--- src/rtl/store_buffer_pkg.sv ---
`default_nettype none
// +----------------------------------------------------------------------------+
// | store_buffer_pkg                                                           |
// | Shared types and constants for the posted-store buffer.                    |
// | Revision: 1.0                                                              |
// +----------------------------------------------------------------------------+
package store_buffer_pkg;

  typedef enum logic [1:0] {
    DR_IDLE  = 2'd0,
    DR_ISSUE = 2'd1,
    DR_WAIT  = 2'd2
  } dr_state_t;

  localparam int          SM_SIGN  = 3;
  localparam int          SM_WORD  = 2;
  localparam int          SM_HALF  = 1;
  localparam logic [31:0] LED_ADDR = 32'h0000_2000;

  typedef struct packed {
    logic [31:0] addr;
    logic [31:0] data;
    logic [3:0]  mask;
  } sb_entry_t;

endpackage
`default_nettype wire

--- src/rtl/store_fifo.sv ---
`default_nettype none
// +----------------------------------------------------------------------------+
// | store_fifo                                                                 |
// | DEPTH x 68-bit store queue exposing per-entry word addresses for hazards.  |
// | Revision: 1.0                                                              |
// +----------------------------------------------------------------------------+
module store_fifo
  import store_buffer_pkg::*;
#(
  parameter int DEPTH = 4,
  parameter int AW    = 10
) (
  input  logic                          clk,
  input  logic                          reset_n,
  input  logic                          push,
  input  sb_entry_t                     push_entry,
  input  logic                          pop,
  output sb_entry_t                     head_entry,
  output logic                          full,
  output logic                          empty,
  output logic [$clog2(DEPTH):0]        count,
  output logic [DEPTH-1:0][AW-1:0]      entry_waddr,
  output logic [DEPTH-1:0]              entry_valid
);

  localparam int PW = $clog2(DEPTH);

  sb_entry_t        r_mem [DEPTH];
  logic [PW-1:0]    r_head;
  logic [PW-1:0]    r_tail;
  logic [PW:0]      r_count;
  logic [DEPTH-1:0] r_valid;
  logic             w_push;
  logic             w_pop;

  assign full   = (r_count == (PW+1)'(DEPTH));
  assign empty  = (r_count == '0);
  assign w_push = push & ~full;
  assign w_pop  = pop & ~empty;

  // Pointers are exactly PW bits wide, so wrap at DEPTH is free.
  always_ff @(posedge clk or negedge reset_n) begin
    if (!reset_n) begin
      r_head  <= '0;
      r_tail  <= '0;
      r_count <= '0;
      r_valid <= '0;
    end else begin
      if (w_push) r_tail <= r_tail + 1'b1;
      if (w_pop)  r_head <= r_head + 1'b1;
      case ({w_push, w_pop})
        2'b10:   r_count <= r_count + 1'b1;
        2'b01:   r_count <= r_count - 1'b1;
        default: r_count <= r_count;
      endcase
      for (int i = 0; i < DEPTH; i++) begin
        if (w_pop && (r_head == PW'(i)))  r_valid[i] <= 1'b0;
        if (w_push && (r_tail == PW'(i))) r_valid[i] <= 1'b1;
      end
    end
  end

  always_ff @(posedge clk) begin
    if (w_push) r_mem[r_tail] <= push_entry;
  end

  assign head_entry  = r_mem[r_head];
  assign count       = r_count;
  assign entry_valid = r_valid;

  for (genvar gi = 0; gi < DEPTH; gi++) begin : g_taps
    assign entry_waddr[gi] = r_mem[gi].addr[AW+1:2];
  end

endmodule
`default_nettype wire

--- src/rtl/store_buffer.sv ---
`default_nettype none
// +----------------------------------------------------------------------------+
// | store_buffer                                                               |
// | Posted-store buffer owning the data_mem port: hazard check, mux, drain.    |
// | Revision: 1.0                                                              |
// +----------------------------------------------------------------------------+
module store_buffer
  import store_buffer_pkg::*;
#(
  parameter int DEPTH = 4,
  parameter int AW    = 10
) (
  input  logic        clk,
  input  logic        reset_n,
  input  logic [31:0] addr,
  input  logic [31:0] write_data,
  input  logic        memwrite,
  input  logic        memread,
  input  logic [3:0]  sign_mask,
  output logic [31:0] read_data,
  output logic        clk_stall,
  output logic [31:0] dm_addr,
  output logic [31:0] dm_write_data,
  output logic        dm_memwrite,
  output logic        dm_memread,
  output logic [3:0]  dm_sign_mask,
  input  logic [31:0] dm_read_data,
  input  logic        dm_clk_stall
);

  dr_state_t                  r_state;
  dr_state_t                  w_state_nxt;
  sb_entry_t                  w_head;
  sb_entry_t                  w_new;
  logic                       w_full;
  logic                       w_empty;
  logic [$clog2(DEPTH):0]     w_count;
  logic [DEPTH-1:0][AW-1:0]   w_waddr;
  logic [DEPTH-1:0]           w_valid;
  logic                       w_store;
  logic                       w_load;
  logic                       w_match;
  logic                       w_load_go;
  logic                       w_head_sel;
  logic                       w_push;
  logic                       w_pop;

  assign w_store = memwrite;
  assign w_load  = memread & ~memwrite;
  assign w_new   = '{addr: addr, data: write_data, mask: sign_mask};
  assign w_push  = w_store & ~w_full;
  assign w_pop   = (r_state == DR_ISSUE);

  store_fifo #(
    .DEPTH (DEPTH),
    .AW    (AW)
  ) u_fifo (
    .clk         (clk),
    .reset_n     (reset_n),
    .push        (w_push),
    .push_entry  (w_new),
    .pop         (w_pop),
    .head_entry  (w_head),
    .full        (w_full),
    .empty       (w_empty),
    .count       (w_count),
    .entry_waddr (w_waddr),
    .entry_valid (w_valid)
  );

  always_comb begin
    w_match = 1'b0;
    for (int i = 0; i < DEPTH; i++) begin
      if (w_valid[i] && (w_waddr[i] == addr[AW+1:2])) w_match = 1'b1;
    end
    w_match = w_match & (w_count != '0);
  end

  // An unstalled load owns the port only from IDLE; an ISSUE is never preempted.
  assign w_load_go  = w_load & ~w_match & (r_state == DR_IDLE) & ~dm_clk_stall;
  assign w_head_sel = (r_state == DR_IDLE) & ~dm_clk_stall & ~w_load_go & ~w_empty;

  assign clk_stall = (w_store & w_full)
                   | (w_load & w_match)
                   | (w_load & ((r_state != DR_IDLE) | dm_clk_stall));
  assign read_data = dm_read_data;

  always_ff @(posedge clk or negedge reset_n) begin
    if (!reset_n) r_state <= DR_IDLE;
    else          r_state <= w_state_nxt;
  end

  always_comb begin
    w_state_nxt   = r_state;
    dm_addr       = '0;
    dm_write_data = '0;
    dm_memwrite   = 1'b0;
    dm_memread    = 1'b0;
    dm_sign_mask  = '0;
    case (r_state)
      DR_IDLE: begin
        if (w_load_go) begin
          dm_addr      = addr;
          dm_memread   = 1'b1;
          dm_sign_mask = sign_mask;
        end else if (w_head_sel) begin
          dm_addr       = w_head.addr;
          dm_write_data = w_head.data;
          dm_sign_mask  = w_head.mask;
          w_state_nxt   = DR_ISSUE;
        end
      end
      DR_ISSUE: begin
        dm_addr       = w_head.addr;
        dm_write_data = w_head.data;
        dm_sign_mask  = w_head.mask;
        dm_memwrite   = 1'b1;
        w_state_nxt   = DR_WAIT;
      end
      DR_WAIT: begin
        if (!dm_clk_stall) w_state_nxt = DR_IDLE;
      end
      default: w_state_nxt = DR_IDLE;
    endcase
  end

endmodule
`default_nettype wire

--- config.mk ---
export PLATFORM = ihp-sg13g2
export DESIGN_NAME = store_buffer
export DESIGN_NICKNAME = d
export VERILOG_FILES = /design/src/rtl/store_buffer_pkg.sv /design/src/rtl/store_fifo.sv /design/src/rtl/store_buffer.sv
export SDC_FILE = /design/constraint.sdc
export NUM_CORES = 1
export LEC_CHECK = 0
export BUFFER_PORTS_ARGS = -buffer_cell sg13g2_buf_2
export CAP_MARGIN = 20
export CORE_UTILIZATION = 58
export DETAILED_ROUTE_END_ITERATION = 16
export PLACE_DENSITY = 0.84
export SYNTH_ARGS = -nofsm -noshare
export SYNTH_HDL_FRONTEND = slang
export SYNTH_SLANG_ARGS = --single-unit
--- constraint.sdc ---
create_clock -name clk -period 1.7 [get_ports clk]
set_clock_uncertainty 0.2 [all_clocks]
set_input_delay 0.255 -clock clk [delete_from_list [all_inputs] [get_ports clk]]
set_output_delay 0.255 -clock clk [all_outputs]
set_load 0.1 [all_outputs]
# After elaboration in Yosys (flattened, before gate mapping)
# Memory sizes are Yosys's and may differ from the RTL's.
# Index checks and enable logic that the tools add are counted.
# Widths: inputs -> output; s select.
[totals]
regBits = 13
latch_bits = 0
ram_bits = 272
romBits = 0
input_bits = 105
out_inout_bits = 103
elab_cells = 109
mem_count = 1
[mem_list]
columns = ["name", "depth", "width", "rd", "rd_clocked_by_memory_dff", "wr", "line", "text"]
rows = [
  ["u_fifo.r_mem", 4, 68, 5, 0, 1, "store_fifo.sv:28", "sb_entry_t r_mem [DEPTH];"],
]
[classes]
add_sub_neg = 4
mul = 0
div_mod_pow = 0
order_cmp = 0
n_eq_ne = 18
n_shift = 0
n_mux = 31
bitwise = 23
n_reduce_logical = 24
[ops]
columns = ["cell", "n"]
rows = [
  ["$mux 32", 4],
  ["$pmux 32 s2", 2],
  ["$eq 10x10->1", 4],
  ["$mux 1", 17],
  ["$and 1x1->1", 14],
  ["$eq 2x2->1 const B", 6],
  ["$logic_and 1x1->1", 12],
  ["$reduce_bool 2->1", 6],
  ["$eq 2x1->1 const B", 4],
  ["$mux 4", 2],
  ["$pmux 4 s2", 1],
  ["$logic_not 2->1", 3],
  ["$mux 2", 3],
  ["$ne 2x2->1 const B", 3],
  ["$not 1->1", 6],
  ["$pmux 2 s3", 1],
  ["$pmux 3 s2", 1],
  ["$add 2x1->2 const B", 2],
  ["$add 3x1->3 const B", 1],
  ["$eq 3x3->1 const B", 1],
  ["$logic_not 3->1", 1],
  ["$or 1x1->1", 3],
  ["$reduce_and 3->1", 1],
  ["$reduce_bool 3->1", 1],
  ["$sub 3x1->3 const B", 1],
]

# Depth between registers and ports, before layout
# Gate-level depths: netlist (run 1).
[depth]
word_depth = 17
depth_mapped = 9
ltp_nobuf = 6

# Hierarchy
# From an unflattened synthesis (run 1), not the netlist that was laid out.
[unflattened]
cells_unflattened = 1044
area_unflattened_um2 = 26383.2
[modules_own_cells]
columns = ["mod", "n_inst", "cells_each", "area_per_inst_um2", "seq_area_each_um2"]
rows = [
  ["store_fifo", 1, 767, 23438.4, 13863.8],
  ["store_buffer", 1, 277, 2944.7, 98.0],
]

# Least setup slack after synthesis (run 1)
# No wires, ideal clock.
[synth_path]
path_kind = "register to output"
from = "reg r_state[1]"
to = "out dm_write_data[10]"
arrival_ns = 1.542
t_required_ns = 1.245
slack_ns = -0.297
path_stages_with_launch = 10
path_buffers = 4
path_cell_list = "dfrbpq_1 > nand2b_1 > buf_2 > inv_1 > nor2_1 > buf_2 > a22oi_1 > buf_8 > buf_16 > and2_1"
[synth_via]
elab_chain_cells = 9
word_cells_on_any_way = 11
cone_classes = "1 x eq/ne; 3 x mux; 6 x bitwise; 1 x reduce/logical"
[synth_lines]
columns = ["item", "line", "text"]
rows = [
  ["start: declaration", "store_buffer.sv:31", "dr_state_t r_state;"],
  ["start signal: assignment", "store_buffer.sv:90", "else r_state <= w_state_nxt;"],
  ["$logic_not 2->1", "store_buffer.sv:80, store_buffer.sv:81, store_buffer.sv:100", ""],
  ["$and 1x1->1 (2 in a row)", "store_buffer.sv:80", "assign w_load_go = w_load & ~w_match & (r_state == DR_IDLE) & ~dm_clk_stall;"],
  ["$not 1->1", "store_buffer.sv:81", "assign w_head_sel = (r_state == DR_IDLE) & ~dm_clk_stall & ~w_load_go & ~w_empty;"],
  ["$and 1x1->1 (2 in a row)", "store_buffer.sv:81", ""],
  ["$mux 32", "store_buffer.sv:106", "end else if (w_head_sel) begin"],
  ["$mux 32", "store_buffer.sv:102", "if (w_load_go) begin"],
  ["$pmux 32 s2 (*)", "store_buffer.sv:100", "case (r_state)"],
  ["end: declaration", "store_buffer.sv:23", "output logic [31:0] dm_write_data,"],
]
# Every way passes the cells marked *; elsewhere a longest branch is shown, timed or not.

==> run summary, run 1 <==
Largest net degree at the start of global routing = 9
Pre-CTS setup slack = -0.409 ns
FF+latch count, synth = 285
Maximum clock frequency = 0.444 GHz
Internal = 26.6 mW
Max_cap viols = 0
Tap cells = 0
I/O pins = 208
Complex-gate fraction of the synthesized area = 3.69%
CP bufs+invs = 4
CP arrival = 1.80 ns
Via count = 9,722
Routed wire length = 53.5 mm
Post-synthesis simple-gate area fraction = 4.12%
Hold crit path type = input pin to register
Post-detail-place hpwl = 37.3 mm
Startpoint Class = register
Final Setup Violations = 70
Multiplexer share of the synthesized area = 29.1%
Leakage power = 943 nW
Most frequent CP cell = buf_16
Vias in the first global route = 10,468
Routed Antenna Nets = 0
Gpl congestion = 0.515
H-tree depth = 3
Max-fanout violation count = 0
Relative slew slack = 86.9%
Post-route cell area = 35,600 sq um
Syn_area_per_cell = 25.8 sq um
CTS Sinks = 285
DR iter-0 viols = 498
Sw Ratio = 28.6%
Mapped Cells = 1,002
Register area share after synthesis = 54.0%
Fin Setup TNS = -35.62 ns
Worst slew pin tran = 0.329 ns
Total track usage = 11.2%
Fin crit share = 132%
Hold Path Stages = 4
Full die area = 60,600 sq um
Clk pwr share = 15.7%
R2r worst-path depth = 8
Setup ws final = -0.552 ns
Core area = 43,800 sq um
Crit. End Element = output port
Design Power = 37.3 mW
Hold_sp = dm_clk_stall
DIE HEIGHT = 246 um
Reg-to-Reg End = u_fifo.r_mem[0][10]
RSZ-0062 raised after global routing = true
CTS buffer count = 45
Xor and xnor fraction of the mapped netlist area = 2.58%
Antenna cells = 0
Power share of the sequential group = 40.4%
Overflow after GRT = 0
Placed inst area = 32,100 sq um
Netlist cell types = 32
Initial antenna violation count = 0
Worst IR drop on VDD = 18.9 mV
Endpoint, Worst Hold = r_state[0]
Reg2reg setup slack = 0.06 ns
Post-Syn Area = 25,900 sq um
Clk pin slew, worst setup/hold paths = 0.03 ns
Slew Limit Fails = 0
Routed wire per std cell = 33.3 um
Failing checks = setup timing
Layout cell share with drive strength beyond 1 = 24.3%
Critical path required time = 1.24 ns
Vias per std cell = 6.05
CP Cell Sequence = xnor2_1 > nand4_1 > buf_1 > nor3_1 > or4_1 > a21oi_2 > buf_8 > buf_16 > a21o_2 > buf_16
Combinational family with the most area after synthesis = multiplexers
Row cnt = 55
# fillers = 1,319
CP Max Fanout = 8
DRC viols = 0
CP delay by family, top = simple AND/OR/NAND/NOR gates
Gate power share = 43.9%
Clk buf depth = 3
Layout area overhead = 37.6%
Initial Utilization = 59.1%
Port Buf Inserts = 143
Crit path kind = register to output port
First-pass GRT wire length = 79.4 mm
Pre-antenna DRT Iters = 5
Final #Nets = 1,708
Final Hold Fails = 0
Power Density = 1050 nW/um^2
Crit path max-delay cell type = nand4_1
Worst stage delay on the critical path = 0.20 ns
Die W = 246 um
Reg2reg start = u_fifo.count[1]
Final Hold Slack = 0.0519 ns
Clock latency on the worst-skew pair = 0.31 ns
Top_reg_cell synth = dfrbpq_1
Tmin final = 2.25 ns
Sw Pwr = 10.7 mW
Yosys warns = 1
Clock Tree Root = buf_8
Status = finished with violations
CTS tree = done
## kinds of logic after synthesis
| family | count (synthesis) |
|---|---|
| xor+xnor | 46 |
| mux | 340 |
| buf+inv | 119 |
| other cells | 1 |
| simple gates | 122 |
| compound gates | 89 |
| flops | 285 |
## final cells by class
| type | instances | area (sq um) | area share (%) |
|---|---|---|---|
| multi-input cells | 597 | 10400 | 29.3 |
| repair buffers | 397 | 7140 | 20.0 |
| flip-flops and latches | 285 | 14000 | 39.2 |
| clock buffers | 50 | 2050 | 5.76 |
| inverters | 5 | 29.0 | 0.0815 |
| tie cells | 272 | 1970 | 5.55 |
## synth_stat cells, types with 2 or more instances
library cell / n / share of area [%]
inv_1: 5 / 0.11
mux2_1: 272 / 19
dfrbpq_1: 285 / 54
buf_4: 22 / 1.2
nand4_1: 8 / 0.34
buf_8: 21 / 1.9
nor2_1: 3 / 0.084
nand3_1: 7 / 0.25
o21ai_1: 10 / 0.35
and2_1: 32 / 1.1
xor2_1: 2 / 0.11
a21o_1: 37 / 1.8
buf_16: 8 / 1.4
a21oi_1: 39 / 1.4
buf_1: 45 / 1.3
nor3_1: 12 / 0.42
a21oi_2: 2 / 0.11
nand2b_1: 4 / 0.14
nor2b_2: 2 / 0.098
nor2b_1: 2 / 0.070
xnor2_1: 44 / 2.5
nand2_1: 46 / 1.3
buf_2: 18 / 0.63
mux4_1: 68 / 10
## stage by stage
step | util (%) | cells
floorplan | - | 1273
CTS | 80.4 | 1599
global placement | 73.2 | 1486
detailed placement | 73.2 | 1486
finish | 81.3 | 1606
global route | 81.3 | 1606
## placed cells by master (no fill, tap or decap), drive strengths merged, types with 7 or more instances in the layout
| master | count |
|---|---|
| dfrbpq | 285 |
| and2 | 32 |
| a21oi | 41 |
| o21ai | 10 |
| a21o | 37 |
| buf | 387 |
| tiehi | 272 |
| nand4 | 8 |
| nor3 | 12 |
| nand2 | 47 |
| nand3 | 7 |
| mux2 | 272 |
| mux4 | 68 |
| dlygate4sd3 | 60 |
| xnor2 | 44 |
## metal layers
layer | vias to the layer above | routed length, um | global-route usage, %
Metal2 | 4622 | 30300 | 29.8
Metal1 | 4834 | - | -
Metal4 | 0 | 1970 | 0.495
Metal3 | 266 | 21200 | 16.1
Metal5 | - | 0 | 0
## what timing repair did
item,4_1_cts,5_1_grt
hold endpoints to repair,232,0
pin swaps,8,19
setup buffers,3,9
endpoints found under the setup margin,70,122
hold buffers,60,0
resized for setup,18,46
## how the worst max path moves through the flow
| stage | from | to | cells after the start |
|---|---|---|---|
| floorplan | addr[6] | dm_addr[25] | 9 |
| global placement | addr[5] | dm_write_data[29] | 10 |
| detailed placement | addr[6] | dm_write_data[29] | 10 |
| CTS | u_fifo.r_mem[0][38] | dm_write_data[15] | 9 |
| global route | u_fifo.r_mem[1][38] | dm_addr[14] | 10 |
| finish | u_fifo.r_mem[1][45] | dm_addr[14] | 10 |
## power by group through the flow
stage / Combinational, mW / Clock (mW) / Sequential, mW
floorplan: 10.4 / 0 / 14.6
global placement: 15.6 / 0 / 14.9
detailed placement: 15.8 / 0 / 15.1
CTS: 16.1 / 5.83 / 15.0
global route: 17.1 / 6.10 / 15.3
finish: 16.4 / 5.84 / 15.1
## sequential cells by signal, summed over array words and instances (netlist names)
register            count
u_fifo.r_tail           2
u_fifo.entry_valid      4
r_state                 2
u_fifo.r_head           2
u_fifo.r_mem          272
u_fifo.count            3
## tightest hold or removal path, cell delays in order
cell     delay [ns]
buf_2          0.06
nor3_1         0.08
nand2_1        0.07
a21oi_1        0.05
No activity file was read; power rests on OpenSTA's default activity.
==> run 2, diff against run 1 <==
--- a/config.mk
+++ b/config.mk
@@ -9,7 +9,8 @@
 export CAP_MARGIN = 20
 export CORE_UTILIZATION = 58
 export DETAILED_ROUTE_END_ITERATION = 16
-export PLACE_DENSITY = 0.84
+export PLACE_DENSITY = 0.83
 export SYNTH_ARGS = -nofsm -noshare
 export SYNTH_HDL_FRONTEND = slang
+export SYNTH_HIERARCHICAL = 1
 export SYNTH_SLANG_ARGS = --single-unit
==> run 2 against run 1 <==
  * The flow still finishes with violations (setup timing)
  * Setup slack gained 0.034 ns
  * Via count shrank 0.40%
  * Maximum frequency grew 1.5%
  * Design area grew 0.76%
  * Die area grew 1.7%
  * Hold slack lost 0.015 ns
  * Global-route usage shrank 0.34 points
  * Register-to-register slack lost 0.06 ns
  * Critical endpoint is now dm_write_data[31]
  * Largest cell class unchanged
  * Highest routed layer is now Metal5
==> run summary, run 2 <==
Total track usage = 10.9% (was 11.2%)
Syn_area_per_cell = 25.3 sq um (was 25.8 sq um)
Dpl cells = 1,499 (was 1,486)
Most frequent cells in the layout = 278 x dfrbpq_1, 272 x tiehi, 265 x mux2_1 (was 279 x dfrbpq_1, 272 x mux2_1, 272 x tiehi)
Tap cells = 0 (unchanged)
CTS Sinks = 285 (unchanged)
Routed wire length = 52.3 mm (was 53.5 mm)
Wire length on Metal2 = 29.7 mm (was 30.3 mm)
Pre-CTS setup slack = -0.355 ns (was -0.409 ns)
Crit. End Element = output port (unchanged)
Max_cap viols = 0 (unchanged)
Metal4 WL = 948 um (was 1.97 mm)
Failing checks = setup timing (unchanged)
CP Cell Sequence = xnor2_1 > nand4_1 > nor3_2 > or4_1 > a21o_2 > buf_16 > buf_16 > and2_2 > buf_16 (was xnor2_1 > nand4_1 > buf_1 > nor3_1 > or4_1 > a21oi_2 > buf_8 > buf_16 > a21o_2 > buf_16)
Largest reg by FF count = u_fifo/r_mem (was u_fifo.r_mem)
Clk pin slew, worst setup/hold paths = 0.03 ns (about the same)
Yosys top cell by area = dfrbpq_1 (unchanged)
Via count = 9,683 (was 9,722)
CP arrival = 1.76 ns (was 1.80 ns)
CTS tree = done (unchanged)
Worst slew pin tran = 0.288 ns (was 0.329 ns)
Clock latency on the worst-skew pair = 0.30 ns (was 0.31 ns)
Clock Tree Root = buf_8 (unchanged)
Final Setup Violations = 71 (was 70)
I/O pins = 208 (unchanged)
Final #Nets = 1,724 (was 1,708)
Full die area = 61,600 sq um (was 60,600 sq um)
Register area share after synthesis = 52.9% (was 54.0%)
Reg2reg setup slack = 0 ns (was 0.06 ns)
Worst stage delay on the critical path = 0.22 ns (was 0.20 ns)
First-pass GRT wire length = 78.4 mm (was 79.4 mm)
Post-detail-place hpwl = 37.0 mm (was 37.3 mm)
Hold crit path type = input pin to register (unchanged)
Relative slew slack = 88.5% (was 86.9%)
Row cnt = 56 (was 55)
Layout area overhead = 36.0% (was 37.6%)
DRC viols = 0 (unchanged)
Initial Utilization = 58.6% (was 59.1%)
RSZ-0062 raised after global routing = true (unchanged)
Largest net degree at the start of global routing = 9 (unchanged)
Crit path kind = register to output port (unchanged)
Core area = 45,000 sq um (was 43,800 sq um)
Worst IR drop on VDD = 13.8 mV (was 18.9 mV)
Overflow after GRT = 0 (unchanged)
Util after Layout = 79.7% (was 81.3%)
Initial antenna violation count = 0 (unchanged)
Most common cell after layout, fill and taps aside = dfrbpq_1 (unchanged)
Post-Syn Area = 26,400 sq um (was 25,900 sq um)
Most frequent CP cell = buf_16 (unchanged)
Post-Layout Cell Count = 1,622 (was 1,606)
Routed Antenna Nets = 0 (unchanged)
Leakage power = 991 nW (was 943 nW)
Count leader, synth = dfrbpq_1 (unchanged)
CTS buffer count = 45 (unchanged)
Gpl congestion = 0.508 (was 0.515)
Setup ws final = -0.518 ns (was -0.552 ns)
Vias per std cell = 5.97 (was 6.05)
Fin crit share = 130% (was 132%)
CP delay by family, top = simple AND/OR/NAND/NOR gates (unchanged)
Register area = 14,000 sq um (about the same)
Tmin final = 2.22 ns (was 2.25 ns)
Maximum clock frequency = 0.451 GHz (was 0.444 GHz)
Vias in the first global route = 10,468 (unchanged)
Pre-antenna DRT Iters = 5 (unchanged)
Final Hold Fails = 0 (unchanged)
FF+latch count, synth = 285 (unchanged)
Port Buf Inserts = 143 (unchanged)
Status = finished with violations (unchanged)
Top_reg_cell synth = dfrbpq_1 (unchanged)
Fin Setup TNS = -33.61 ns (was -35.62 ns)
Startpoint Class = register (unchanged)
Max-fanout violation count = 0 (unchanged)
Crit path max-delay cell type = nand4_1 (unchanged)
# fillers = 1,436 (was 1,319)
H-tree depth = 3 (unchanged)
Mapped Cells = 1,044 (was 1,002)
Clk buf depth = 3 (unchanged)
CP Max Fanout = 8 (unchanged)
Post-synth top cells = 285 x dfrbpq_1, 265 x mux2_1, 89 x buf_1 (was 285 x dfrbpq_1, 272 x mux2_1, 68 x mux4_1)
Multi-input gate area = 10,500 sq um (was 10,400 sq um)
DR iter-0 viols = 408 (was 498)
Slew Limit Fails = 0 (unchanged)
Layout cell share with drive strength beyond 1 = 23.6% (was 24.3%)
Critical path required time = 1.24 ns (about the same)
CP bufs+invs = 3 (was 4)
Synth top area share = 52.9% (was 54.0%)
Yosys warns = 4 (was 1)
Top area cells in the synthesized netlist = dfrbpq_1 53%, mux2_1 18%, mux4_1 9.8% (was dfrbpq_1 54%, mux2_1 19%, mux4_1 10%)
Routed wire per std cell = 32.2 um (was 33.3 um)
Netlist cell types = 35 (was 32)
Max reg flops = 272 (unchanged)
DIE HEIGHT = 248 um (was 246 um)
Antenna cells = 0 (unchanged)
Power Density = 1080 nW/um^2 (was 1050 nW/um^2)
Die W = 248 um (was 246 um)
WL Metal3 = 21.6 mm (was 21.2 mm)
-- run 2: cell types whose count changed after synthesis, moves of 3 or more --
cell,delta
mux2_1,-7
nand2_1,-37
buf_8,+9
nand3_1,+36
o21ai_1,-5
buf_1,+44
buf_4,-18
a21o_1,+3
mux2_2,+9
-- run 2: path summary, 6_finish.rpt --
check,depth (start not counted),start,endpoint
max reg2reg,11,u_fifo/r_mem[2][46],r_state[0]
max,9,u_fifo/r_mem[2][46],dm_write_data[31]
min reg2reg,1,u_fifo/r_mem[3][13],u_fifo/r_mem[3][13]
max in group asynchronous,3,reset_n,u_fifo/entry_valid[0]
min in group asynchronous,2,reset_n,r_state[1]
min,2,addr[0],u_fifo/r_mem[2][36]
-- run 2: kinds of logic after synthesis --
| kind of cell | count (synthesis) | synth area share (%) |
|---|---|---|
| flip-flops | 285 | 52.9 |
| buffers and inverters | 156 | 7.78 |
| XOR/XNOR | 45 | 2.48 |
| other | 1 | 0.0275 |
| multiplexers | 342 | 28.7 |
| AO/OA/AOI/OAI | 88 | 3.62 |
| AND/OR/NAND/NOR | 127 | 4.44 |
-- run 2: through the flow --
| step | power, mW | cell area [sq um] | hold slack (ns) |
|---|---|---|---|
| 2_1_floorplan | 25.8 | 28500 | 0.0767 |
| 3_3_place_gp | 31.7 | 32300 | 0.0914 |
| 3_5_place_dp | 32.0 | 32300 | 0.0942 |
| 4_1_cts | 38.3 | 35600 | 0.0123 |
| 5_1_grt | 39.8 | 35900 | 0.00132 |
| 6_report | 38.6 | 35900 | 0.0365 |
-- run 2: layout make-up --
class                      count  share of cell area, %
clock buffer                  50                   5.72
inverter                       6                 0.0961
multi-input combinational    602                   29.3
sequential                   285                   39.0
tie                          272                   5.50
timing repair buffer         407                   20.5
-- run 2: report_power, final --
part / switching (mW) / internal, mW
clock network: 1.97 / 3.84
registers: 1.31 / 13.7
logic: 7.81 / 9.89
-- run 2: repair_timing --
action | in CTS | in global routing
pin swaps | 25 | 11
gates resized for setup | 25 | 31
setup buffers | 2 | 13
endpoints found under the hold margin | 233 | 0
hold buffers | 59 | 0
endpoints found under the setup margin | 89 | 232
-- run 2: routing by layer --
layer	global-route usage, %	vias up	share of wire [%]
Metal1	-	4910	-
Metal2	27.9	4591	57
Metal3	16.7	180	41
Metal4	0.155	2	1.8
Metal5	0	-	0.017
==> run 3, diff against run 2 <==
--- a/config.mk
+++ b/config.mk
@@ -9,6 +9,8 @@
 export CAP_MARGIN = 20
 export CORE_UTILIZATION = 58
 export DETAILED_ROUTE_END_ITERATION = 16
+export GPL_TIMING_DRIVEN = 1
+export MAX_ROUTING_LAYER = Metal4
 export PLACE_DENSITY = 0.83
 export SYNTH_ARGS = -nofsm -noshare
 export SYNTH_HDL_FRONTEND = slang
==> run 3 against run 2 <==
  * The flow still finishes with violations (setup timing)
  * Critical path type unchanged
  * Combinational power barely moved
  * Total power barely moved
  * Clock power barely moved
  * Register-to-register slack barely moved
  * Sequential cell count did not move
  * Largest power group unchanged
  * Cell count did not move
  * Maximum frequency rose by 0.45%
  * Design area barely moved
==> run summary, run 3 (synthesis gave the netlist of run 2 again) <==
Status = finished with violations (unchanged)
Failing checks = setup timing (unchanged)
Crit. End Element = output port (unchanged)
Startpoint Class = register (unchanged)
CTS buffer count = 45 (unchanged)
R2r worst-path depth = 11 (unchanged)
Crit path max-delay cell type = dfrbpq_1 (was nand4_1)
Maximum clock frequency = 0.453 GHz (was 0.451 GHz)
Post-route cell area = 35,900 sq um (about the same)
CTS Sinks = 285 (unchanged)
CP Max Fanout = 8 (unchanged)
Endpoint, Worst Hold = u_fifo/r_mem[2][36] (unchanged)
Tmin final = 2.21 ns (was 2.22 ns)
Gpl congestion = 0.630 (was 0.508)
Reg-to-Reg End = r_state[0] (unchanged)
Worst slew pin tran = 0.286 ns (was 0.288 ns)
Leakage power = 992 nW (was 991 nW)
Pre-CTS setup slack = -0.355 ns (unchanged)
Relative slew slack = 88.6% (was 88.5%)
Largest reg by FF count = u_fifo/r_mem (unchanged)
Hold_sp = addr[0] (unchanged)
Port Buf Inserts = 143 (unchanged)
Max_cap viols = 0 (unchanged)
Via count = 9,730 (was 9,683)
Slew Limit Fails = 0 (unchanged)
Fin Setup TNS = -33.05 ns (was -33.61 ns)
First-pass GRT wire length = 78.7 mm (was 78.4 mm)
Initial antenna violation count = 0 (unchanged)
Routed Antenna Nets = 0 (unchanged)
CP delay by family, top = simple AND/OR/NAND/NOR gates (unchanged)
I/O pins = 208 (unchanged)
Reg2reg setup slack = 0 ns (about the same)
Clock latency on the worst-skew pair = 0.30 ns (about the same)
Most frequent CP cell = buf_16 (unchanged)
Placed inst area = 32,300 sq um (unchanged)
DR iter-0 viols = 437 (was 408)
Final Setup Violations = 71 (unchanged)
Fin crit share = 130% (about the same)
CTS tree = done (unchanged)
Hold Path Stages = 2 (unchanged)
Routed wire length = 52.1 mm (was 52.3 mm)
Final Hold Slack = 0.0385 ns (was 0.0365 ns)
Row cnt = 56 (unchanged)
Wire length on Metal2 = 29.5 mm (was 29.7 mm)
Core area = 45,000 sq um (unchanged)
Setup ws final = -0.508 ns (was -0.518 ns)
Total track usage = 15.1% (was 10.9%)
Util after Layout = 79.7% (about the same)
Most common cell after layout, fill and taps aside = dfrbpq_1 (unchanged)
Dpl cells = 1,499 (unchanged)
Layout cell share with drive strength beyond 1 = 23.5% (was 23.6%)
RSZ-0062 raised after global routing = true (unchanged)
Antenna cells = 0 (unchanged)
Overflow after GRT = 0 (unchanged)
CP Cell Sequence = xnor2_1 > nand4_1 > nor3_2 > or4_1 > a21o_2 > buf_16 > buf_16 > and2_2 > buf_16 (unchanged)
Final #Nets = 1,724 (unchanged)
Critical path required time = 1.24 ns (about the same)
Metal4 WL = 1.06 mm (was 948 um)
Crit path kind = register to output port (unchanged)
Pre-antenna DRT Iters = 4 (was 5)
Most frequent cells in the layout = 278 x dfrbpq_1, 272 x tiehi, 265 x mux2_1 (unchanged)
Clock Tree Root = buf_8 (unchanged)
Layout area overhead = 36.0% (about the same)
# fillers = 1,435 (was 1,436)
Vias in the first global route = 10,513 (was 10,468)
Hold crit path type = input pin to register (unchanged)
Max-fanout violation count = 0 (unchanged)
Clk buf depth = 3 (unchanged)
Design Power = 38.6 mW (about the same)
Initial Utilization = 58.6% (unchanged)
Routed wire per std cell = 32.1 um (was 32.2 um)
H-tree depth = 3 (unchanged)
WL Metal3 = 21.5 mm (was 21.6 mm)
Worst stage delay on the critical path = 0.21 ns (was 0.22 ns)
Tap cells = 0 (unchanged)
Largest net degree at the start of global routing = 9 (unchanged)
Power Density = 1070 nW/um^2 (was 1080 nW/um^2)
CP bufs+invs = 3 (unchanged)
Post-Layout Cell Count = 1,622 (unchanged)
Reg2reg start = u_fifo/r_mem[2][41] (was u_fifo/r_mem[2][46])
Worst IR drop on VDD = 13.9 mV (was 13.8 mV)
Final Hold Fails = 0 (unchanged)
DRC viols = 0 (unchanged)
DIE HEIGHT = 248 um (unchanged)
Full die area = 61,600 sq um (unchanged)
CP arrival = 1.75 ns (was 1.76 ns)
Vias per std cell = 6.00 (was 5.97)
Max reg flops = 272 (unchanged)
Clk pin slew, worst setup/hold paths = 0.02 ns (was 0.03 ns)
Post-detail-place hpwl = 37.0 mm (unchanged)
Die W = 248 um (unchanged)
## run 3: cell type report
type | instances | area [sq um] | share of cell area [%]
clock buffer | 50 | 2050 | 5.72
sequential | 285 | 14000 | 39.0
multi-input combinational | 602 | 10500 | 29.3
timing repair buffer | 407 | 7340 | 20.5
inverter | 6 | 34.5 | 0.0961
tie | 272 | 1970 | 5.50
## run 3: repair_timing
item,4_1_cts,5_1_grt
hold buffers,59,0
pin swaps,25,11
cloned,0,0
endpoints found under the setup margin,89,233
endpoints found under the hold margin,233,0
setup buffers,2,13
gates resized for setup,25,30
## run 3: worst max-delay path by stage
| stage | startpoint | to | slack [ns] | cells after the start |
|---|---|---|---|---|
| after floorplan | addr[11] | dm_addr[10] | -0.16 | 9 |
| after global placement | addr[8] | dm_addr[28] | -0.35 | 10 |
| after detailed placement | addr[8] | dm_addr[28] | -0.35 | 10 |
| after CTS | u_fifo/r_mem[1][44] | dm_addr[13] | -0.45 | 9 |
| after global routing | u_fifo/r_mem[2][41] | dm_write_data[31] | -0.63 | 9 |
| final | u_fifo/r_mem[2][41] | dm_write_data[31] | -0.51 | 9 |
## run 3: per-layer routing
layer | vias to the layer above | GRT usage [%] | share of wire (%)
Metal5 | - | - | 0
Metal4 | 0 | 0.155 | 2.0
Metal3 | 206 | 16.6 | 41
Metal2 | 4618 | 28.0 | 57
Metal1 | 4906 | - | -
## run 3: report_power, final
part	switching, mW	internal, mW
combinational	7.79	9.89
clock	1.97	3.84
sequential	1.32	13.7
total	11.1	27.5
